This run uses the IHP SG13G2 PDK with a modified .lib file. The gates' delay, capacitance and power values were changed, so the results differ from those of the original IHP SG13G2. The other PDK files (.lef, .gds, wire RC) are unchanged.

<file path="src/rtl/data_stack_if.sv">
// Operand-side bus of the Forth data stack: op/data in, T/N/depth/flags out.
interface data_stack_if #(
    parameter int WIDTH = 16,
    parameter int DW    = 5
);
    logic [2:0]       stk_op;
    logic [WIDTH-1:0] din;
    logic             err_clr;
    logic [WIDTH-1:0] T;
    logic [WIDTH-1:0] N;
    logic [DW-1:0]    depth;
    logic             ovf;
    logic             unf;

    modport master (
        output stk_op, din, err_clr,
        input  T, N, depth, ovf, unf
    );

    modport slave (
        input  stk_op, din, err_clr,
        output T, N, depth, ovf, unf
    );
endinterface

</file>
<file path="src/rtl/data_stack.sv">
// Forth data stack: T and N in registers, deeper entries spilled to an array.
// Build option DSTACK_GUARD_EN enables overflow/underflow checking and op suppression.
module data_stack #(
    parameter int WIDTH = 16,
    parameter int DEPTH = 16,
    parameter int DW    = 5
) (
    input logic        clk,
    input logic        rst,
    data_stack_if.slave bus
);
    localparam int AW = (DEPTH - 2 > 1) ? $clog2(DEPTH - 2) : 1;

`ifdef DSTACK_GUARD_EN
    localparam bit GUARD = 1'b1;
`else
    localparam bit GUARD = 1'b0;
`endif

    localparam logic [2:0] OP_SET_T   = 3'd1;
    localparam logic [2:0] OP_PUSH    = 3'd2;
    localparam logic [2:0] OP_POP     = 3'd3;
    localparam logic [2:0] OP_POP_SET = 3'd4;
    localparam logic [2:0] OP_SWAP    = 3'd5;

    logic [WIDTH-1:0] arr_r [DEPTH-2];
    logic [WIDTH-1:0] t_r, n_r, t_nxt_s, n_nxt_s, fill_s;
    logic [DW-1:0]    depth_r, depth_nxt_s;
    logic             ovf_r, unf_r, ovf_hit_s, unf_hit_s, spill_s;
    logic [AW-1:0]    spill_idx_s, sp_idx_s;

    // Array index wraps modulo the spill array size; a no-op when guarded.
    function automatic logic [AW-1:0] wrap_idx(input logic [DW-1:0] v);
        return AW'(v % DW'(DEPTH - 2));
    endfunction

    assign spill_idx_s = wrap_idx(depth_r - DW'(2));
    assign sp_idx_s    = wrap_idx(depth_r - DW'(3));

    // Refill source for N: third entry when it exists, otherwise a clean zero.
    always_comb begin
        if (depth_r >= DW'(3)) begin
            fill_s = arr_r[sp_idx_s];
        end else begin
            fill_s = '0;
        end
    end

    // Next-state decode of the stack op, with fault suppression when guarded.
    always_comb begin
        t_nxt_s     = t_r;
        n_nxt_s     = n_r;
        depth_nxt_s = depth_r;
        spill_s     = 1'b0;
        ovf_hit_s   = 1'b0;
        unf_hit_s   = 1'b0;
        case (bus.stk_op)
            OP_SET_T: begin
                if (GUARD && depth_r == DW'(0)) begin
                    unf_hit_s = 1'b1;
                end else begin
                    t_nxt_s = bus.din;
                end
            end
            OP_PUSH: begin
                if (GUARD && depth_r == DW'(DEPTH)) begin
                    ovf_hit_s = 1'b1;
                end else begin
                    t_nxt_s     = bus.din;
                    n_nxt_s     = t_r;
                    depth_nxt_s = depth_r + DW'(1);
                    spill_s     = (depth_r >= DW'(2));
                end
            end
            OP_POP: begin
                if (GUARD && depth_r == DW'(0)) begin
                    unf_hit_s = 1'b1;
                end else begin
                    t_nxt_s     = n_r;
                    n_nxt_s     = fill_s;
                    depth_nxt_s = depth_r - DW'(1);
                end
            end
            OP_POP_SET: begin
                if (GUARD && depth_r < DW'(2)) begin
                    unf_hit_s = 1'b1;
                end else begin
                    t_nxt_s     = bus.din;
                    n_nxt_s     = fill_s;
                    depth_nxt_s = depth_r - DW'(1);
                end
            end
            OP_SWAP: begin
                if (GUARD && depth_r < DW'(2)) begin
                    unf_hit_s = 1'b1;
                end else begin
                    t_nxt_s = n_r;
                    n_nxt_s = t_r;
                end
            end
            default: begin
                t_nxt_s = t_r;
            end
        endcase
    end

    // Stack registers and sticky flags; a new fault beats err_clr.
    always_ff @(posedge clk or posedge rst) begin
        if (rst) begin
            t_r     <= '0;
            n_r     <= '0;
            depth_r <= '0;
            ovf_r   <= 1'b0;
            unf_r   <= 1'b0;
        end else begin
            t_r     <= t_nxt_s;
            n_r     <= n_nxt_s;
            depth_r <= depth_nxt_s;
            ovf_r   <= ovf_hit_s | (ovf_r & ~bus.err_clr);
            unf_r   <= unf_hit_s | (unf_r & ~bus.err_clr);
        end
    end

    // Spill array write port; contents need no reset.
    always_ff @(posedge clk) begin
        if (spill_s) begin
            arr_r[spill_idx_s] <= n_r;
        end
    end

    assign bus.T     = t_r;
    assign bus.N     = n_r;
    assign bus.depth = depth_r;
    assign bus.ovf   = ovf_r;
    assign bus.unf   = unf_r;
endmodule

</file>
<file path="src/flat_wrapper.sv">
// flat-port wrapper written by rule: the top's interface ports become plain ports
module data_stack_flat 
#(
    parameter int WIDTH = 16,
    parameter int DEPTH = 16,
    parameter int DW    = 5
)
  (clk, rst, bus_stk_op, bus_din, bus_err_clr, bus_T, bus_N, bus_depth, bus_ovf, bus_unf);
  data_stack_if #(.WIDTH(WIDTH), .DW(DW)) bus_i ();
  input logic clk;
  input logic rst;
  input wire logic [$bits(bus_i.stk_op)-1:0] bus_stk_op;
  input wire logic [$bits(bus_i.din)-1:0] bus_din;
  input wire logic [$bits(bus_i.err_clr)-1:0] bus_err_clr;
  output wire logic [$bits(bus_i.T)-1:0] bus_T;
  output wire logic [$bits(bus_i.N)-1:0] bus_N;
  output wire logic [$bits(bus_i.depth)-1:0] bus_depth;
  output wire logic [$bits(bus_i.ovf)-1:0] bus_ovf;
  output wire logic [$bits(bus_i.unf)-1:0] bus_unf;
  assign bus_i.stk_op = bus_stk_op;
  assign bus_i.din = bus_din;
  assign bus_i.err_clr = bus_err_clr;
  assign bus_T = bus_i.T;
  assign bus_N = bus_i.N;
  assign bus_depth = bus_i.depth;
  assign bus_ovf = bus_i.ovf;
  assign bus_unf = bus_i.unf;
  data_stack #(.WIDTH(WIDTH), .DEPTH(DEPTH), .DW(DW)) u_core (.clk(clk), .rst(rst), .bus(bus_i));
endmodule
</file>
<file path="config.mk">
export PLATFORM = ihp-sg13g2
export DESIGN_NAME = data_stack_flat
export DESIGN_NICKNAME = d
export VERILOG_FILES = /design/src/rtl/data_stack_if.sv /design/src/rtl/data_stack.sv /design/src/flat_wrapper.sv
export SDC_FILE = /design/constraint.sdc
export NUM_CORES = 1
export LEC_CHECK = 0
export BUFFER_PORTS_ARGS = -buffer_cell sg13g2_buf_2
export CORE_MARGIN = 25
export CORE_UTILIZATION = 55
export DETAILED_ROUTE_END_ITERATION = 6
export GPL_ROUTABILITY_DRIVEN = 0
export GPL_TIMING_DRIVEN = 0
export LIB_FILES = /design/modified/sg13g2_stdcell_typ_1p20V_25C.lib
export PLACE_DENSITY = 0.81
export SETUP_SLACK_MARGIN = 0.3
export SLEW_MARGIN = 20
export SYNTH_ARGS = -nofsm -noshare
export SYNTH_HDL_FRONTEND = slang
export SYNTH_SLANG_ARGS = --single-unit
</file>
<file path="constraint.sdc">
create_clock -name clk -period 1.5 [get_ports clk]
set_input_delay 0.3 -clock clk [delete_from_list [all_inputs] [get_ports clk]]
set_output_delay 0.3 -clock clk [all_outputs]
set_load 0.05 [all_outputs]
</file>
<file path="ihp-sg13g2_excerpts/config.mk">
# From ihp-sg13g2/config.mk (excerpt)
# A value set with ?= is a default, which the design's own settings replace.
export DONT_USE_CELLS += \
sg13g2_lgcp_1 \
sg13g2_sighold \
sg13g2_slgcp_1 \
sg13g2_dfrbp_2
export MIN_ROUTING_LAYER    ?= Metal2
export MAX_ROUTING_LAYER    ?= Metal5
</file>
<file path="ihp-sg13g2_excerpts/tech.lef">
# From ihp-sg13g2/lef/sg13g2_tech.lef (excerpt)
LAYER Metal1
  TYPE ROUTING ;
  DIRECTION HORIZONTAL ;
  PITCH 0.42 ;
  WIDTH 0.16 ;
END Metal1
LAYER Metal2
  TYPE ROUTING ;
  DIRECTION VERTICAL ;
  PITCH 0.48 ;
  WIDTH 0.20 ;
END Metal2
LAYER Metal3
  TYPE ROUTING ;
  DIRECTION HORIZONTAL ;
  PITCH 0.42 ;
  WIDTH 0.20 ;
END Metal3
LAYER Metal4
  TYPE ROUTING ;
  DIRECTION VERTICAL ;
  PITCH 0.48 ;
  WIDTH 0.20 ;
END Metal4
LAYER Metal5
  TYPE ROUTING ;
  DIRECTION HORIZONTAL ;
  PITCH 0.42 ;
  WIDTH 0.20 ;
END Metal5
# From ihp-sg13g2/lef/sg13g2_stdcell.lef (excerpt)
SITE CoreSite
  CLASS CORE ;
  SIZE 0.48 BY 3.78 ;
END CoreSite
</file>
<file path="ihp-sg13g2_excerpts/setRC.tcl">
# From ihp-sg13g2/setRC.tcl (excerpt)
# kohm/um and pF/um, for estimates until the routed wires are extracted.
set_layer_rc -layer Metal2 -resistance 2.53519E-03 -capacitance 1.69121E-04
set_layer_rc -layer Metal3 -resistance 1.54329E-03 -capacitance 1.82832E-04
set_layer_rc -layer Metal4 -resistance 6.31424E-04 -capacitance 1.66454E-04
set_layer_rc -layer Metal5 -resistance 6.84051E-04 -capacitance 8.57431E-05
set_wire_rc -signal -resistance 2.07259E-03 -capacitance 1.73072E-04
set_wire_rc -clock -resistance 2.48603E-03 -capacitance 1.44812E-04
</file>
<file path="ihp-sg13g2_excerpts/modified/cells.lib">
/* modified .lib (not the original values) */
/* Excerpt of the modified library that the flow read. It holds, for a selection of cell families,
   the type with the most total area after synthesis (run 1). Some cells of the worst setup path
   after layout (run 1) are included. Delay tables are given for some arcs of that path, cut to the
   rows and columns near its slews and loads. Where several tables fit an arc's edges, the slowest
   sets its delay; tables that set no delay on this path are left out. The other tables are samples,
   cut to their first index points. Other cells, attributes and tables are omitted. */
/* /design/modified/sg13g2_stdcell_typ_1p20V_25C.lib (modified) */
library (sg13g2_stdcell_typ_1p20V_25C) {
  delay_model : table_lookup;
  capacitive_load_unit (1,pf);
  leakage_power_unit : "1pW";
  time_unit : "1ns";
  voltage_unit : "1V";
  input_threshold_pct_fall : 50;
  input_threshold_pct_rise : 50;
  nom_voltage : 1.2;
  output_threshold_pct_fall : 50;
  output_threshold_pct_rise : 50;
  slew_lower_threshold_pct_fall : 20;
  slew_lower_threshold_pct_rise : 20;
  slew_upper_threshold_pct_fall : 80;
  slew_upper_threshold_pct_rise : 80;
  power_lut_template (POWER_7x7ds1) {
    variable_1 : input_transition_time;
    variable_2 : total_output_net_capacitance;
  }
  lu_table_template (TIMING_DELAY_7x7ds1) {
    variable_1 : input_net_transition;
    variable_2 : total_output_net_capacitance;
  }
  power_lut_template (passive_POWER_7x1ds1) {
    variable_1 : input_transition_time;
  }
  cell (sg13g2_a21o_1) {
    area : 12.7008;
    pin (X) {
      direction : "output";
      function : "((A1*A2)+B1)";
      max_capacitance : 0.3;
      timing () {
        related_pin : "A1";
        timing_sense : positive_unate;
        timing_type : combinational;
        when : "!B1";
        cell_fall (TIMING_DELAY_7x7ds1) {
          index_1 ("0.0186, 0.0966");
          index_2 ("0.001, 0.0234, 0.039");
          values ( \
            "0.115039, 0.194587, 0.239224", \
            "0.152392, 0.232788, 0.277644" \
          );
        }
      }
    }
    pin (A1) {
      direction : "input";
      capacitance : 0.00383179;
    }
    pin (A2) {
      direction : "input";
      capacitance : 0.00395835;
    }
    pin (B1) {
      direction : "input";
      capacitance : 0.0037106;
    }
  }
  cell (sg13g2_a221oi_1) {
    area : 14.5152;
    pin (Y) {
      direction : "output";
      function : "!((A1*A2)+(B1*B2)+C1)";
      max_capacitance : 0.3;
      timing () {
        related_pin : "A1";
        timing_sense : negative_unate;
        timing_type : combinational;
        when : "(A2 * B1 * !B2 * !C1)";
        cell_rise (TIMING_DELAY_7x7ds1) {
          index_1 ("0.0186, 0.0966, 0.174");
          index_2 ("0.001, 0.0234, 0.039");
          values ( \
            "0.133487, 0.384188, 0.556151", \
            "0.168921, 0.42225, 0.594641", \
            "0.193514, 0.450941, 0.623699" \
          );
        }
      }
    }
    pin (A1) {
      direction : "input";
      capacitance : 0.00418284;
    }
    pin (A2) {
      direction : "input";
      capacitance : 0.00423348;
    }
    pin (B1) {
      direction : "input";
      capacitance : 0.00412359;
    }
    pin (B2) {
      direction : "input";
      capacitance : 0.00425903;
    }
    pin (C1) {
      direction : "input";
      capacitance : 0.00402682;
    }
  }
  cell (sg13g2_a22oi_1) {
    area : 10.8486;
    cell_leakage_power : 94.4282;
    pin (Y) {
      direction : "output";
      function : "!((A1*A2)+(B1*B2))";
      max_capacitance : 0.3;
    }
    pin (A1) {
      direction : "input";
      capacitance : 0.00437609;
    }
    pin (A2) {
      direction : "input";
      capacitance : 0.00436492;
    }
    pin (B1) {
      direction : "input";
      capacitance : 0.0042834;
    }
    pin (B2) {
      direction : "input";
      capacitance : 0.0042517;
    }
  }
  cell (sg13g2_and3_1) {
    area : 12.7008;
    cell_leakage_power : 155.462;
    pin (X) {
      direction : "output";
      function : "(A*B*C)";
      max_capacitance : 0.3;
      timing () {
        related_pin : "A";
        timing_sense : positive_unate;
        timing_type : combinational;
        cell_rise (TIMING_DELAY_7x7ds1) {
          index_1 ("0.0186, 0.0966");
          index_2 ("0.001, 0.0234");
          values ( \
            "0.127659, 0.235021", \
            "0.172814, 0.280902" \
          );
        }
      }
    }
    pin (A) {
      direction : "input";
      capacitance : 0.00230751;
    }
    pin (B) {
      direction : "input";
      capacitance : 0.00228811;
    }
    pin (C) {
      direction : "input";
      capacitance : 0.00229546;
    }
  }
  cell (sg13g2_buf_1) {
    area : 7.2576;
    pin (X) {
      direction : "output";
      function : "A";
      max_capacitance : 0.3;
      timing () {
        related_pin : "A";
        timing_sense : positive_unate;
        timing_type : combinational;
        cell_fall (TIMING_DELAY_7x7ds1) {
          index_1 ("0.0186, 0.0966");
          index_2 ("0.001, 0.0234");
          values ( \
            "0.0558602, 0.114364", \
            "0.0906102, 0.150664" \
          );
        }
      }
    }
    pin (A) {
      direction : "input";
      capacitance : 0.00215022;
    }
  }
  cell (sg13g2_buf_16) {
    area : 45.36;
    pin (X) {
      direction : "output";
      function : "A";
      max_capacitance : 4.8;
      timing () {
        related_pin : "A";
        timing_sense : positive_unate;
        timing_type : combinational;
        cell_fall (TIMING_DELAY_7x7ds1) {
          index_1 ("0.0186, 0.0966");
          index_2 ("0.001, 0.3744");
          values ( \
            "0.0669103, 0.137334", \
            "0.106166, 0.177961" \
          );
        }
      }
    }
    pin (A) {
      direction : "input";
      capacitance : 0.0161974;
    }
  }
  cell (sg13g2_buf_8) {
    area : 23.5872;
    cell_leakage_power : 658.056;
    pin (X) {
      direction : "output";
      function : "A";
      max_capacitance : 2.4;
      internal_power () {
        related_pin : "A";
        rise_power (POWER_7x7ds1) {
          index_1 ("0.0186, 0.0966");
          index_2 ("0.001, 0.1872");
          values ( \
            "0.0424419, 0.0472959", \
            "0.0416058, 0.0449647" \
          );
        }
      }
    }
    pin (A) {
      direction : "input";
      capacitance : 0.00813749;
    }
  }
  cell (sg13g2_dfrbpq_1) {
    area : 48.9888;
    cell_leakage_power : 433.939;
    pin (Q) {
      direction : "output";
      function : "IQ";
      max_capacitance : 0.3;
    }
    pin (CLK) {
      direction : "input";
      capacitance : 0.0026312;
      internal_power () {
        rise_power (passive_POWER_7x1ds1) {
          index_1 ("0.0186, 0.0966");
          values ( \
            "0.0125934, 0.012153" \
          );
        }
      }
    }
    pin (D) {
      direction : "input";
      capacitance : 0.00134864;
    }
    pin (RESET_B) {
      direction : "input";
      capacitance : 0.00483233;
    }
    ff (IQ,IQN) {
      clear : "RESET_B'";
      clocked_on : "CLK";
      next_state : "D";
    }
  }
  cell (sg13g2_dfrbpq_2) {
    area : 50.8032;
    pin (Q) {
      direction : "output";
      function : "IQ";
      max_capacitance : 0.6;
      timing () {
        related_pin : "CLK";
        timing_sense : non_unate;
        timing_type : rising_edge;
        cell_fall (TIMING_DELAY_7x7ds1) {
          index_1 ("0.0186, 0.0966");
          index_2 ("0.001, 0.0468");
          values ( \
            "0.138441, 0.19021", \
            "0.16963, 0.221339" \
          );
        }
      }
    }
    pin (CLK) {
      direction : "input";
      capacitance : 0.00264011;
    }
    pin (D) {
      direction : "input";
      capacitance : 0.00135212;
    }
    pin (RESET_B) {
      direction : "input";
      capacitance : 0.00487418;
    }
    ff (IQ,IQN) {
      clear : "RESET_B'";
      clocked_on : "CLK";
      next_state : "D";
    }
  }
  cell (sg13g2_inv_2) {
    area : 7.2576;
    cell_leakage_power : 113.36;
    pin (Y) {
      direction : "output";
      function : "!(A)";
      max_capacitance : 0.6;
      timing () {
        related_pin : "A";
        timing_sense : negative_unate;
        timing_type : combinational;
        cell_rise (TIMING_DELAY_7x7ds1) {
          index_1 ("0.0186, 0.0966");
          index_2 ("0.001, 0.0468, 0.078");
          values ( \
            "0.0241404, 0.113808, 0.172191", \
            "0.0454457, 0.171067, 0.231791" \
          );
        }
      }
    }
    pin (A) {
      direction : "input";
      capacitance : 0.00607212;
    }
  }
  cell (sg13g2_mux2_1) {
    area : 18.144;
    cell_leakage_power : 194.608;
    pin (X) {
      direction : "output";
      function : "(!S*A0)+(S*A1)";
      max_capacitance : 0.3;
      timing () {
        related_pin : "A0";
        timing_sense : positive_unate;
        timing_type : combinational;
        cell_rise (TIMING_DELAY_7x7ds1) {
          index_1 ("0.0186, 0.0966");
          index_2 ("0.001, 0.0234");
          values ( \
            "0.0653205, 0.123709", \
            "0.0946831, 0.153347" \
          );
        }
      }
      internal_power () {
        related_pin : "S";
        rise_power (POWER_7x7ds1) {
          index_1 ("0.0186, 0.0966, 0.174");
          index_2 ("0.001, 0.0234, 0.039");
          values ( \
            "0.0136152, 0.0141861, 0.0142273", \
            "0.0134781, 0.0140201, 0.0141077", \
            "0.0134313, 0.0138671, 0.0139595" \
          );
        }
      }
    }
    pin (A0) {
      direction : "input";
      capacitance : 0.00311422;
    }
    pin (A1) {
      direction : "input";
      capacitance : 0.00323076;
    }
    pin (S) {
      direction : "input";
      capacitance : 0.00565635;
    }
  }
  cell (sg13g2_nand2_1) {
    area : 7.2576;
    cell_leakage_power : 90.1826;
    pin (Y) {
      direction : "output";
      function : "!(A*B)";
      max_capacitance : 0.3;
      timing () {
        related_pin : "A";
        timing_sense : negative_unate;
        timing_type : combinational;
        cell_rise (TIMING_DELAY_7x7ds1) {
          index_1 ("0.0186, 0.0966, 0.174");
          index_2 ("0.001, 0.0234");
          values ( \
            "0.0190831, 0.0729627", \
            "0.0367127, 0.108791", \
            "0.0455106, 0.137179" \
          );
        }
      }
    }
    pin (A) {
      direction : "input";
      capacitance : 0.00328996;
    }
    pin (B) {
      direction : "input";
      capacitance : 0.00339506;
    }
  }
  cell (sg13g2_nor2b_1) {
    area : 9.072;
    cell_leakage_power : 72.9445;
    pin (Y) {
      direction : "output";
      function : "!(A+!B_N)";
      max_capacitance : 0.3;
      timing () {
        related_pin : "A";
        timing_sense : negative_unate;
        timing_type : combinational;
        cell_rise (TIMING_DELAY_7x7ds1) {
          index_1 ("0.0186, 0.0966");
          index_2 ("0.001, 0.0234, 0.039");
          values ( \
            "0.0363817, 0.173131, 0.266004", \
            "0.0600017, 0.209461, 0.302452" \
          );
        }
      }
    }
    pin (A) {
      direction : "input";
      capacitance : 0.00362512;
    }
    pin (B_N) {
      direction : "input";
      capacitance : 0.00280975;
    }
  }
  cell (sg13g2_o21ai_1) {
    area : 9.072;
    cell_leakage_power : 131.706;
    pin (Y) {
      direction : "output";
      function : "!((A1+A2)*B1)";
      max_capacitance : 0.3;
      timing () {
        related_pin : "A2";
        timing_sense : negative_unate;
        timing_type : combinational;
        cell_rise (TIMING_DELAY_7x7ds1) {
          index_1 ("0.0186, 0.0966");
          index_2 ("0.001, 0.0234, 0.039");
          values ( \
            "0.0754441, 0.27911, 0.417619", \
            "0.113388, 0.32507, 0.464034" \
          );
        }
      }
    }
    pin (A1) {
      direction : "input";
      capacitance : 0.00424815;
    }
    pin (A2) {
      direction : "input";
      capacitance : 0.00420916;
    }
    pin (B1) {
      direction : "input";
      capacitance : 0.00404413;
    }
  }
  cell (sg13g2_or2_1) {
    area : 9.072;
    cell_leakage_power : 88.4691;
    pin (X) {
      direction : "output";
      function : "(A+B)";
      max_capacitance : 0.3;
      timing () {
        related_pin : "A";
        timing_sense : positive_unate;
        timing_type : combinational;
        cell_rise (TIMING_DELAY_7x7ds1) {
          index_1 ("0.0186, 0.0966, 0.174");
          index_2 ("0.001, 0.0234");
          values ( \
            "0.0597487, 0.129681", \
            "0.0991422, 0.16963", \
            "0.124547, 0.195956" \
          );
        }
      }
    }
    pin (A) {
      direction : "input";
      capacitance : 0.00237;
    }
    pin (B) {
      direction : "input";
      capacitance : 0.00220524;
    }
  }
  cell (sg13g2_tiehi) {
    area : 7.2576;
    cell_leakage_power : 65.034;
    pin (L_HI) {
      direction : "output";
      function : "1";
    }
  }
  cell (sg13g2_xnor2_1) {
    area : 14.5152;
    cell_leakage_power : 225.93;
    pin (Y) {
      direction : "output";
      function : "!(A^B)";
      max_capacitance : 0.3;
      timing () {
        related_pin : "A";
        timing_sense : non_unate;
        timing_type : combinational;
        cell_rise (TIMING_DELAY_7x7ds1) {
          index_1 ("0.0186, 0.0966");
          index_2 ("0.001, 0.0234");
          values ( \
            "0.041341, 0.141675", \
            "0.0622727, 0.166123" \
          );
        }
      }
    }
    pin (A) {
      direction : "input";
      capacitance : 0.00775807;
    }
    pin (B) {
      direction : "input";
      capacitance : 0.00702187;
    }
  }
}
</file>
Results with the modified .lib:
* Word-level counts from Yosys, hierarchy flattened
Memories as Yosys holds them, arrays and structs flattened.
Index checks and enable logic that the tools add are counted.
** Storage, ports and cells
- Register bits :: 39
- Output and inout bits :: 39
- Memories kept :: 1
- Word-level logic and storage cells :: 36
- Memory bits (writable) :: 224
- Input port bits :: 22
** Operators by class
- Div/mod/pow operators :: 2
- Eq/ne operators :: 5
- Reductions and logical operators :: 7
- Order comparisons :: 2
- $add $sub $neg :: 4
- Bitwise operators :: 3
- Multiplexer cells :: 7
** Memories
- u_core.arr_r :: words 14, bits a word 16, read ports 1, clocked after Yosys merged registers in 0, wr ports 1, RTL line data_stack.sv:26 : logic [WIDTH-1:0] arr_r [DEPTH-2];
** Operators by type and width (count)
- 16-bit case mux with 2 select lines :: 2
- 16-bit 2-to-1 mux :: 1
- 5-bit by 2-bit >= comparator with 1-bit output (second input constant) :: 2
- 5-bit by 4-bit remainder unit with 5-bit output (second input constant) :: 2
- 5-bit case mux with 2 select lines :: 1
- 5-bit by 2-bit subtractor with 5-bit output (second input constant) :: 2
- 3-bit by 2-bit equality test with 1-bit output (second input constant) :: 2
- 3-bit equality test (second input constant) :: 2
- 2-bit nonzero test :: 3
- 2-bit OR reduction :: 3
- 5-bit by 1-bit adder with 5-bit output (second input constant) :: 1
- 5-bit by 1-bit subtractor with 5-bit output (second input constant) :: 1
- 3-bit by 1-bit equality test with 1-bit output (second input constant) :: 1
- 1-bit 2-to-1 mux :: 3
- 3-bit OR reduction :: 1
- 1-bit AND :: 2
- 1-bit inverter :: 1

* Longest topological paths before layout
Gate-level depths: netlist (run 1).
An unclocked memory read counts as a cell.
- Word-level depth :: 5
- Gate-level depth with buffers :: 10
- Mapped depth without buffers :: 6

* Worst setup path after synthesis (run 1)
Ideal clock, no wire load.
- Kind :: register -> register
- Start point :: register u_core.depth_r[0] (netlist: u_core.bus.depth[0])
- End point :: register u_core.n_r[1] (netlist: u_core.bus.N[1])
- Library setup time :: 0.109 ns
- Period minus slack after synthesis :: 1.607 ns
- Data arrival time :: 1.498 ns
- Path buffers :: 3
- Required time :: 1.391 ns
- Slack :: -0.107 ns
- Cell stages (with the launch flop) :: 7
- Cell sequence :: dfrbpq_1 buf_8 buf_4 buf_1 mux4_1 a221oi_1 o21ai_1
** Between the ends
- Longest elaborated chain between the ends :: 5
- Elaborated cells on any way between the ends :: 6
- Those cells by class :: 1 x add/sub; 1 x div; 1 x order compare; 2 x mux; 1 x memory
** RTL lines
- start, declared :: RTL line data_stack.sv:28 : logic [DW-1:0] depth_r, depth_nxt_s;
- start signal, assigned :: RTL line data_stack.sv:118 : depth_r <= depth_nxt_s;
- 5-bit by 2-bit subtractor with 5-bit output :: RTL line data_stack.sv:38 : assign sp_idx_s = wrap_idx(depth_r - DW'(3));
- 5-bit by 4-bit remainder unit with 5-bit output :: RTL line data_stack.sv:34 : return AW'(v % DW'(DEPTH - 2));
- memory 14 x 16 bit
- 16-bit 2-to-1 mux (*) :: RTL line data_stack.sv:42 : if (depth_r >= DW'(3)) begin
- 16-bit case mux with 2 select lines (*) :: RTL line data_stack.sv:57 : case (bus.stk_op)
- end signal, assigned :: RTL line data_stack.sv:117 : n_r <= n_nxt_s;
- end, declared :: RTL line data_stack.sv:27 : logic [WIDTH-1:0] t_r, n_r, t_nxt_s, n_nxt_s, fill_s;
Every way passes the cells marked *; elsewhere a longest branch is shown, timed or not.
A chain may end at the register's enable or synchronous reset.

* Final worst setup path (run 1)
- Start point :: register u_core.depth_r[1] (netlist: u_core.bus.depth[1])
- End point :: register u_core.n_r[1] (netlist: u_core.bus.N[1])
Same word-level chain as after synthesis.

* Use of the excerpt's cells after synthesis (run 1)
** Cells by type
- dfrbpq_1 :: count 263, area of all instances 12884.1 um2
- mux2_1 :: count 258, area of all instances 4681.2 um2
- buf_8 :: count 18, area of all instances 424.6 um2
- a22oi_1 :: count 39, area of all instances 423.1 um2
- nand2_1 :: count 53, area of all instances 384.7 um2
- o21ai_1 :: count 42, area of all instances 381.0 um2
- buf_1 :: count 44, area of all instances 319.3 um2
- a221oi_1 :: count 17, area of all instances 246.8 um2
- buf_16 :: count 5, area of all instances 226.8 um2
- nor2b_1 :: count 24, area of all instances 217.7 um2
- a21o_1 :: count 17, area of all instances 215.9 um2
- and3_1 :: count 17, area of all instances 215.9 um2
- xnor2_1 :: count 6, area of all instances 87.1 um2
- inv_2 :: count 3, area of all instances 21.8 um2
- or2_1 :: count 2, area of all instances 18.1 um2
- tiehi :: count 1, area of all instances 7.3 um2
- other types (24) :: count 220, area of all instances 3084.5 um2
- all cells :: count 1029, area of all instances 23839.7 um2

* Slew, load and delay along the final worst setup path (run 1)
Loads are pin plus wire capacitance. Wire resistance can move a delay away from a plain table lookup.
** Start of the path
- Kind :: register -> register
- Clock arrival at the launching flip-flop :: 0.3237 ns
** Arcs
- dfrbpq_2 :: arc CLK->Q, transitions rise->fall, input wire delay 0.0000 ns, input transition 0.0260 ns, fanout 2, load capacitance 0.0223 pF, arc delay 0.1653 ns
- buf_16 :: arc A->X, transitions fall->fall, input wire delay 0.0002 ns, input transition 0.0388 ns, fanout 2, load capacitance 0.0251 pF, arc delay 0.0816 ns
- buf_16 :: arc A->X, transitions fall->fall, input wire delay 0.0004 ns, input transition 0.0226 ns, fanout 6, load capacitance 0.0514 pF, arc delay 0.0782 ns
- buf_16 :: arc A->X, transitions fall->fall, input wire delay 0.0003 ns, input transition 0.0266 ns, fanout 2, load capacitance 0.0251 pF, arc delay 0.0754 ns
- buf_16 :: arc A->X, transitions fall->fall, input wire delay 0.0005 ns, input transition 0.0221 ns, fanout 6, load capacitance 0.0324 pF, arc delay 0.0745 ns
- a21o_1 :: arc A1->X, transitions fall->fall, input wire delay 0.0007 ns, input transition 0.0233 ns, fanout 1, load capacitance 0.0130 pF, arc delay 0.1598 ns
- o21ai_1 :: arc A2->Y, transitions fall->rise, input wire delay 0.0003 ns, input transition 0.0700 ns, fanout 1, load capacitance 0.0133 pF, arc delay 0.2154 ns
- a221oi_1 :: arc A2->Y, transitions rise->fall, input wire delay 0.0003 ns, input transition 0.2115 ns, fanout 1, load capacitance 0.0097 pF, arc delay 0.2082 ns
- buf_8 :: arc A->X, transitions fall->fall, input wire delay 0.0001 ns, input transition 0.1494 ns, fanout 2, load capacitance 0.0273 pF, arc delay 0.1342 ns
- buf_16 :: arc A->X, transitions fall->fall, input wire delay 0.0002 ns, input transition 0.0320 ns, fanout 2, load capacitance 0.0308 pF, arc delay 0.0792 ns
- buf_16 :: arc A->X, transitions fall->fall, input wire delay 0.0010 ns, input transition 0.0234 ns, fanout 8, load capacitance 0.0636 pF, arc delay 0.0800 ns
- buf_1 :: arc A->X, transitions fall->fall, input wire delay 0.0039 ns, input transition 0.0294 ns, fanout 1, load capacitance 0.0056 pF, arc delay 0.0728 ns
- a221oi_1 :: arc A1->Y, transitions fall->rise, input wire delay 0.0000 ns, input transition 0.0287 ns, fanout 1, load capacitance 0.0121 pF, arc delay 0.2624 ns
- o21ai_1 :: arc B1->Y, transitions rise->fall, input wire delay 0.0002 ns, input transition 0.2638 ns, fanout 1, load capacitance 0.0070 pF, arc delay 0.1452 ns
** At the end point
- Data arrival time :: 2.1643 ns
- Required time :: 1.7034 ns
- Slack :: -0.4609 ns

Results with the modified .lib:
==> impl_metrics.json, run 1 <==
{
  "status": "finished with violations",
  "violations": "negative setup slack",
  "drv_cap": 0,
  "cts_buffers": 42,
  "synth.area.top_cells": "dfrbpq_1 54%, mux2_1 20%, mux4_1 5.1%",
  "antenna_left": 0,
  "postSynthAreaPerCell_sq_um": 23.17,
  "grt_pass1_vias": 10230,
  "cts_root_buf": "buf_8",
  "dpl_worst_slack_ns": -1.423,
  "grt_antenna_before_repair": 0,
  "rows": 54,
  "grt_max_degree": 9,
  "syn_area_sq_um": 23840,
  "power.density_nw_per_um2": 1156,
  "crit_buf_inv": 8,
  "port_buffers": 58,
  "power.total_mw": 36.82,
  "die_x_microns": 258.2,
  "fin_skew_ns": 0.01061,
  "crit_family": "compound AO/OA/AOI/OAI gates",
  "cts_sinks": 263,
  "drt_wl_total_mm": 62.21,
  "vias_per_cell": 6.930,
  "syn_to_final_growth_pct": 33.66,
  "critPathSlowestCell": "a221oi_1",
  "grt_pass1_wl_mm": 82.56,
  "die_y_microns": 258.2,
  "vias": 10520,
  "drt-metal2-wl_mm": 31.11,
  "fin_tns_setup_ns": -33.00,
  "drv_fanout": 0,
  "io_pins": 61,
  "slew_viol_final": 0,
  "stdcell_count": 1518,
  "yosysTopAreaCell": "dfrbpq_1",
  "nets": 1534,
  "end_kind": "flop",
  "dpl.cell_count": 1388,
  "ir_drop_mv": 17.18,
  "final_cell_mix": "258 x mux2_1, 258 x dfrbpq_1, 224 x tiehi",
  "wl_metal3_mm": 24.40,
  "grt.total_usage": 0.1107,
  "synth-seq-cells": 263,
  "drtIter0Drc": 1015,
  "cp.required_ns": 1.70,
  "fmax_mhz": 510.0,
  "startpoint_type": "flop",
  "clk_latency_ns": 0.33,
  "grt_setup_unrepaired": "true",
  "n_tap_cell": 0,
  "wl_per_cell_microns": 40.98,
  "fin_crit_ns": 1.961,
  "cts_max_path_buffers": 3,
  "worstPathCellList": "buf_16 > buf_16 > buf_16 > buf_16 > a21o_1 > o21ai_1 > a221oi_1 > buf_8 > buf_16 > buf_16 > buf_1 > a221oi_1 > o21ai_1",
  "crit_type": "flop to flop",
  "fill_cells": 1398,
  "hold_viol_final": 0,
  "worst_slack_ns": -0.4609,
  "synthFlopType": "dfrbpq_1",
  "diodes": 0,
  "yosys_warnings": 1,
  "design_area_sq_um": 31870,
  "rrSetupSlack_ns": -0.46,
  "initial_core_util": 0.5633,
  "cts_tree": "done",
  "dieArea_sq_um": 66670,
  "grt_overflow": 0,
  "crit_arrival_ns": 2.16,
  "critPathMaxStageDelay_ns": 0.26,
  "seq_area_frac_synth": 0.5404,
  "drive_gt1_frac": 0.2266,
  "highest_layer": "Metal5",
  "drc": 0,
  "crit_fanout": 8,
  "synth.distinct_cells": 40,
  "synth_top_area_share": 0.5404,
  "design.core.area_sq_um": 42330,
  "slew_headroom": 0.8843,
  "min_period_over_period": 1.307,
  "cts.clk_slew.worst_paths_ns": 0.03,
  "fin_hold_ws_ns": 0.09849,
  "tightest_slew_ns": 0.2902,
  "routed-wl-metal4_mm": 6.303,
  "synth_cells": 1029,
  "p_leak_nw": 1023,
  "crit_top_cell": "buf_16",
  "utilization": 0.7529,
  "drt_first_pass_iters": 5,
  "dp_hpwl_mm": 37.76,
  "htreeDepth": 3,
  "setup_viol": 227,
  "hold_class": "primary input to flop",
  "postPlaceCellArea_sq_um": 26970
}
-- where the power goes --
part / switching [mW] / total, mW / internal, mW
clock network: 2.16 / 7.11 / 4.95
registers: 1.00 / 15.7 / 14.7
logic: 6.09 / 14.1 / 7.97
-- repair_timing --
action,in CTS,in global routing
pin swaps,28,30
resized for setup,233,55
endpoints found under the setup margin,254,257
setup buffers,62,18
hold buffers,0,0
gates cloned,0,0
-- state kept, by name, summed over array words and instances, names as in the netlist --
| name | flops |
|---|---|
| u_core.bus.N | 16 |
| u_core.bus.T | 16 |
| u_core.bus.ovf | 1 |
| u_core.bus.depth | 5 |
| u_core.bus.unf | 1 |
| u_core.arr_r | 224 |
-- Yosys cell counts (18+ instances only) --
cell / n
a22oi_1: 39
and2_1: 23
buf_1: 44
buf_2: 31
buf_4: 21
buf_8: 18
dfrbpq_1: 263
mux2_1: 258
mux4_1: 32
nand2_1: 53
nand3_1: 36
nor2_1: 27
nor2b_1: 24
o21ai_1: 42
-- final cells by class --
cell class | instances | area, sq um | share of cell area
Tie cell | 224 | 1626 | 0.05102
Clock buffer | 50 | 2036 | 0.06388
Multi-Input combinational cell | 641 | 9502 | 0.2982
Timing Repair Buffer | 216 | 3458 | 0.1085
Inverter | 5 | 54.43 | 0.001708
Buffer | 119 | 2297 | 0.07208
Sequential cell | 263 | 12890 | 0.4046
-- path summary, 6_finish.rpt --
kind | start | end | cells past startpoint
max in group asynchronous | rst | u_core.bus.T[4]$_DFFE_PP0P_ | 6
max | u_core.bus.depth[1]$_DFFE_PP0P_ | u_core.bus.N[1]$_DFFE_PP0P_ | 13
min | bus_err_clr | u_core.bus.ovf$_DFF_PP0_ | 2
max reg2reg | u_core.bus.depth[1]$_DFFE_PP0P_ | u_core.bus.N[1]$_DFFE_PP0P_ | 13
min in group asynchronous | rst | u_core.bus.ovf$_DFF_PP0_ | 4
min reg2reg | u_core.bus.unf$_DFF_PP0_ | u_core.bus.unf$_DFF_PP0_ | 1
-- logic make-up (layout without fill, tap and decap cells) --
family	Yosys count	in the layout	share of synthesized area
AOI/OAI and AO/OA	129	129	0.05892
xor gates and xnor gates	8	8	0.004871
buffers and inverters	124	390	0.06690
DFF	263	263	0.5404
muxes	290	290	0.2475
other	1	224	0.0003044
and+or+nand+nor	214	214	0.08106
-- metal layers --
metal	up-vias	track usage
Metal1	4702	-
Metal2	5051	0.2822
Metal3	720	0.1623
Metal4	47	0.01222
Metal5	-	0
No activity file was read; power rests on OpenSTA's default activity.
==> run 2, diff against run 1 <==
- CORE_MARGIN: 25 -> default
- PLACE_DENSITY: 0.81 -> default
- PLACE_DENSITY_LB_ADDON: default -> 0.12
Results with the modified .lib:
==> run 2 against run 1 <==
Register-to-register slack better by 0.10 ns. The run still ends with negative setup slack unresolved. Highest routed layer unchanged. Critical path type unchanged. Combinational power fell by 4%. Sequential power about the same.
==> impl_metrics.json, run 2 (synthesis gave the netlist of run 1 again) <==
{
  "io_pins": 61,
  "cts_tree": "done",
  "top_register": "u_core.arr_r",
  "stdcell_count": 1535,
  "fin_skew_ns": 0.01522,
  "rrSetupSlack_ns": -0.36,
  "p_switching_mw": 8.703,
  "wl_metal3_mm": 22.68,
  "fmax_mhz": 537.9,
  "min_to": "u_core.bus.ovf$_DFF_PP0_",
  "drc": 0,
  "cts_hold_buf": 0,
  "initial_core_util": 0.5620,
  "hold_start": "bus_err_clr",
  "cts_sinks": 263,
  "cts.clk_slew.worst_paths_ns": 0.03,
  "drt_first_pass_iters": 4,
  "fill_cells": 1520,
  "critPathSlowestCell": "dfrbpq_2",
  "crit_arrival_ns": 2.08,
  "syn_to_final_growth_pct": 35.28,
  "clk_latency_ns": 0.33,
  "setup_viol": 217,
  "slew_viol_final": 0,
  "die_x_microns": 243.2,
  "grt_overflow": 0,
  "r2r_start": "u_core.bus.depth[1]$_DFFE_PP0P_",
  "cts_buffers": 42,
  "vias": 9698,
  "final_cell_mix": "258 x mux2_1, 258 x dfrbpq_1, 224 x tiehi",
  "hold_class": "primary input to flop",
  "n_tap_cell": 0,
  "slew_headroom": 0.8726,
  "crit_fanout": 8,
  "pwr-share-clk": 0.195,
  "grt_pass1_vias": 9873,
  "dp_hpwl_mm": 36.82,
  "p_leak_nw": 979.2,
  "violations": "negative setup slack",
  "min_period_over_period": 1.239,
  "power.density_nw_per_um2": 1120,
  "tightest_slew_ns": 0.3195,
  "hold_viol_final": 0,
  "dieArea_sq_um": 59150,
  "whs_path_depth": 2,
  "r2r_end": "u_core.arr_r[0][13]$_DFFE_PP_",
  "rows": 54,
  "crit_buf_inv": 12,
  "grt_setup_unrepaired": "true",
  "highest_layer": "Metal5",
  "drtIter0Drc": 702,
  "vias_per_cell": 6.318,
  "largest_reg_flops": 224,
  "drive_gt1_frac": 0.2332,
  "worst_slack_ns": -0.3591,
  "end_kind": "flop",
  "antenna_left": 0,
  "crit_top_cell": "buf_16",
  "drv_fanout": 0,
  "grt_antenna_before_repair": 0,
  "diodes": 0,
  "grt.total_usage": 0.1136,
  "r2r_cells": 17,
  "cts_root_buf": "buf_8",
  "nets": 1551,
  "drv_cap": 0,
  "power.total_mw": 36.12,
  "crit_type": "flop to flop",
  "multi_input_area_sq_um": 9487,
  "dpl.cell_count": 1388,
  "wl_per_cell_microns": 34.38,
  "intPower_mw": 27.41,
  "regArea_sq_um": 12890,
  "startpoint_type": "flop",
  "grt_pass1_wl_mm": 75.47,
  "fin_crit_ns": 1.859,
  "crit_family": "buffers and inverters",
  "swShare": 0.2410,
  "drt-metal2-wl_mm": 26.82,
  "die_y_microns": 243.2,
  "grt_max_degree": 9,
  "port_buffers": 58,
  "critPathMaxStageDelay_ns": 0.17,
  "power_frac_comb": 0.374,
  "worstPathCellList": "buf_16 > buf_16 > buf_16 > buf_16 > buf_2 > buf_16 > nor2_2 > buf_1 > buf_2 > nand2_2 > o21ai_1 > buf_1 > and2_1 > buf_8 > buf_16 > buf_16 > mux2_1",
  "design.core.area_sq_um": 42420,
  "status": "finished with violations",
  "pwr-share-seq": 0.431,
  "drt_wl_total_mm": 52.77,
  "cts_max_path_buffers": 3,
  "ir_drop_mv": 14.59,
  "cp.required_ns": 1.73,
  "htreeDepth": 3,
  "routed-wl-metal4_mm": 2.905
}
[run 2: power groups by stage]
stage / combinational, mW / clock, mW / sequential [mW]
2_1_floorplan: 7.79 / 0 / 15.9
3_3_place_gp: 10.4 / 0 / 15.6
3_5_place_dp: 11.0 / 0 / 15.6
4_1_cts: 12.9 / 7.03 / 15.5
5_1_grt: 14.1 / 7.29 / 15.7
6_report: 13.5 / 7.04 / 15.6
[run 2: worst max-delay path by stage]
stage,from,endpoint,cells after the start
3_5_place_dp,u_core.bus.depth[0]$_DFFE_PP0P_,u_core.bus.N[6]$_DFFE_PP0P_,11
4_1_cts,u_core.bus.depth[1]$_DFFE_PP0P_,u_core.bus.N[6]$_DFFE_PP0P_,12
3_3_place_gp,bus_stk_op[1],u_core.bus.N[1]$_DFFE_PP0P_,9
5_1_grt,u_core.bus.depth[1]$_DFFE_PP0P_,u_core.bus.N[1]$_DFFE_PP0P_,14
6_report,u_core.bus.depth[1]$_DFFE_PP0P_,u_core.arr_r[0][13]$_DFFE_PP_,17
2_1_floorplan,bus_stk_op[0],u_core.arr_r[2][10]$_DFFE_PP_,10
[run 2: timing repair]
action,CTS,global route
pin swaps,48,29
resized for setup,264,40
gates cloned,0,0
setup endpoints to repair,263,251
setup buffers,73,24
[run 2: stage by stage]
stage	hold slack, ns	TNS [ns]	setup WS, ns	utilization	cell area (sq um)
2_1_floorplan	0.2457	0	0.06180	-	25880
3_3_place_gp	0.2322	-23.98	-0.4254	0.6225	26410
3_5_place_dp	0.2325	-109.31	-1.475	0.6358	26970
4_1_cts	0.07964	-5.461	-0.2142	0.7454	31620
5_1_grt	0.06403	-50.08	-0.4648	0.7602	32250
6_report	0.1023	-37.67	-0.3591	0.7602	32250
[run 2: cell type report]
| type | instances | area share |
|---|---|---|
| timing repair buffer | 233 | 0.1195 |
| clock buffer | 50 | 0.06312 |
| tie | 224 | 0.05041 |
| sequential | 263 | 0.3998 |
| inverter | 5 | 0.001800 |
| buffer | 119 | 0.07128 |
| multi-input combinational | 641 | 0.2942 |
[run 2: worst reg2reg max path: cells and delay by family (launching register included)]
kind	cells	stage delay (ns)
buffers and inverters	12	1.08
AND/OR/NAND/NOR	3	0.30
flip-flops	1	0.17
AO/OA/AOI/OAI	1	0.08
multiplexers	1	0.13
[run 2: layer usage]
layer / GRT usage / vias to the layer above
Metal5: 0.002255 / -
Metal4: 0.004720 / 24
Metal3: 0.1767 / 378
Metal2: 0.2808 / 4568
Metal1: - / 4728
==> run 3, diff against run 2 <==
- CORE_UTILIZATION: 55 -> 60
- clock period: 1.5 -> 2.4 ns (I/O delays scaled with it)
Results with the modified .lib:
==> run 3 against run 2 <==
The run now ends clean. Final cell count down 5.9%. Non-clock buffer count down 91. Die area shrank 7.2%. Core utilization shrank 2.1 points. Critical endpoint is now u_core.bus.N[7]$_DFFE_PP0P_. Total power is 42% lower. Critical path type unchanged. Cell area decreased by 10%. Global-route usage decreased by 0.099 points. First-iteration DRC count down 17%. Sequential share of layout area up 4.7 points. Worst setup slack better by 0.74 ns.
==> impl_metrics.json, run 3 (synthesis gave the netlist of run 1 again) <==
{
  "initial_core_util": 0.6104,
  "power.total_mw": 21.09,
  "vias_per_cell": 6.160,
  "startpoint_type": "flop",
  "vias": 8895,
  "grt_pass1_vias": 9312,
  "slew_viol_final": 0,
  "drive_gt1_frac": 0.1724,
  "crit_type": "flop to flop",
  "cts_tree": "done",
  "setup_viol": 0,
  "drc": 0,
  "fin_crit_ns": 2.024,
  "top_register": "u_core.arr_r",
  "drv_fanout": 0,
  "drv_cap": 0,
  "drt_first_pass_iters": 4,
  "antenna_left": 0,
  "cts_root_buf": "buf_8",
  "critPathMaxStageDelay_ns": 0.28,
  "syn_to_final_growth_pct": 21.10,
  "final_cell_mix": "262 x dfrbpq_1, 258 x mux2_1, 224 x tiehi",
  "crit_fanout": 8,
  "cts_max_path_buffers": 3,
  "drt_wl_total_mm": 46.75,
  "power.density_nw_per_um2": 730.6,
  "end_kind": "flop",
  "htreeDepth": 3,
  "slew_headroom": 0.8443,
  "port_buffers": 58,
  "nets": 1460,
  "die_y_microns": 234.3,
  "grt_setup_unrepaired": "true",
  "crit_arrival_ns": 2.23,
  "clk_latency_ns": 0.33,
  "grt_overflow": 0,
  "design.core.area_sq_um": 39060,
  "p_leak_nw": 878.2,
  "tightest_slew_ns": 0.3904,
  "rows": 52,
  "worst_slack_ns": 0.3762,
  "largest_reg_flops": 224,
  "grt.total_usage": 0.1126,
  "n_tap_cell": 0,
  "grt_max_degree": 9,
  "fin_skew_ns": 0.01001,
  "die_x_microns": 234.3,
  "hold_class": "flop to flop",
  "utilization": 0.7391,
  "dp_hpwl_mm": 36.13,
  "hold_viol_final": 0,
  "cts.clk_slew.worst_paths_ns": 0.03,
  "cts_buffers": 42,
  "grt_antenna_before_repair": 0,
  "wl_per_cell_microns": 32.38,
  "diodes": 0,
  "io_pins": 61,
  "grt_pass1_wl_mm": 70.19,
  "worstPathCellList": "buf_8 > buf_4 > buf_8 > buf_2 > o21ai_1 > a21oi_2 > buf_2 > buf_1 > nand2_1 > nand3_1 > a221oi_1 > o21ai_1",
  "ir_drop_mv": 8.685,
  "final_common_cell": "dfrbpq_1",
  "design_area_sq_um": 28870,
  "drtIter0Drc": 583,
  "cts_sinks": 263,
  "postPlaceCellArea_sq_um": 26540,
  "status": "finished, final reports clean",
  "dieArea_sq_um": 54910,
  "dpl_worst_slack_ns": -0.5477,
  "cp.required_ns": 2.60,
  "critPathSlowestCell": "a221oi_1",
  "min_period_over_period": 0.8433,
  "fmax_mhz": 494.1
}
==> run 3: cell types whose count changed in the layout (fill, tap and decap cells not counted), moves of 3 or more <==
cell      change
buf_16       -53
buf_8        -42
buf_4        +12
nor2_1        +7
nor2_2        -7
buf_1         -6
nand2_1       +6
nand2_2       -6
dfrbpq_1      +4
dfrbpq_2      -4
a21oi_1       +3
a21oi_2       -3
==> run 3: cell type report <==
cell class / instances / area [sq um]
plain buffers: 119 / 1582
clock buffers: 50 / 2036
fillers: 1565 / 10190
inverters: 5 / 41.73
multi-input cells: 641 / 9411
flip-flops and latches: 263 / 12890
tie cells: 224 / 1626
repair buffers: 142 / 1288
==> run 3: worst paths after layout <==
check,end,slack (ns),cells past startpoint,start
worst max-delay path,u_core.bus.N[7]$_DFFE_PP0P_,0.38,12,u_core.bus.depth[4]$_DFFE_PP0P_
worst min-delay path,u_core.bus.ovf$_DFF_PP0_,0.24,1,u_core.bus.ovf$_DFF_PP0_
worst max register to register,u_core.bus.N[7]$_DFFE_PP0P_,0.38,12,u_core.bus.depth[4]$_DFFE_PP0P_
worst min register to register,u_core.bus.ovf$_DFF_PP0_,0.24,1,u_core.bus.ovf$_DFF_PP0_
max in group asynchronous,u_core.bus.N[13]$_DFFE_PP0P_,1.38,4,rst
min in group asynchronous,u_core.bus.T[4]$_DFFE_PP0P_,0.59,3,rst
==> run 3: worst max-delay path: cells and delay by family, from the launching register on <==
kind	cells	cell delay (ns)
compound gates	4	0.74
buf+inv	6	0.75
flops	1	0.18
simple gates	2	0.23
==> run 3: timing repair <==
item / in CTS / in global routing
setup endpoints to repair: 89 / 62
resized for setup: 38 / 28
pin swaps: 3 / 5
setup buffers: 4 / 3
hold buffers: 0 / 0
endpoints found under the hold margin: 0 / 0
==> run 3: power by group <==
group / internal (mW) / total, mW / switching [mW]
Sequential: 9.15 / 9.72 / 0.565
Combinational: 3.86 / 6.98 / 3.13
Clock: 3.09 / 4.39 / 1.30
==> run 3: routing by layer <==
| layer | track usage | vias up | wire length, microns |
|---|---|---|---|
| Metal5 | 0 | - | 8 |
| Metal4 | 0.003257 | 4 | 1921 |
| Metal3 | 0.1804 | 239 | 20990 |
| Metal2 | 0.2765 | 4115 | 23830 |
| Metal1 | - | 4537 | - |
==> run 3: through the flow <==
stage	cells	hold WS (ns)	TNS [ns]
final	1444	0.2387	0
after global routing	1444	0.2451	0
after global placement	1310	0.2325	0
after CTS	1441	0.2412	0
after detailed placement	1387	0.2332	-6.894
after floorplan	1252	0.2457	0
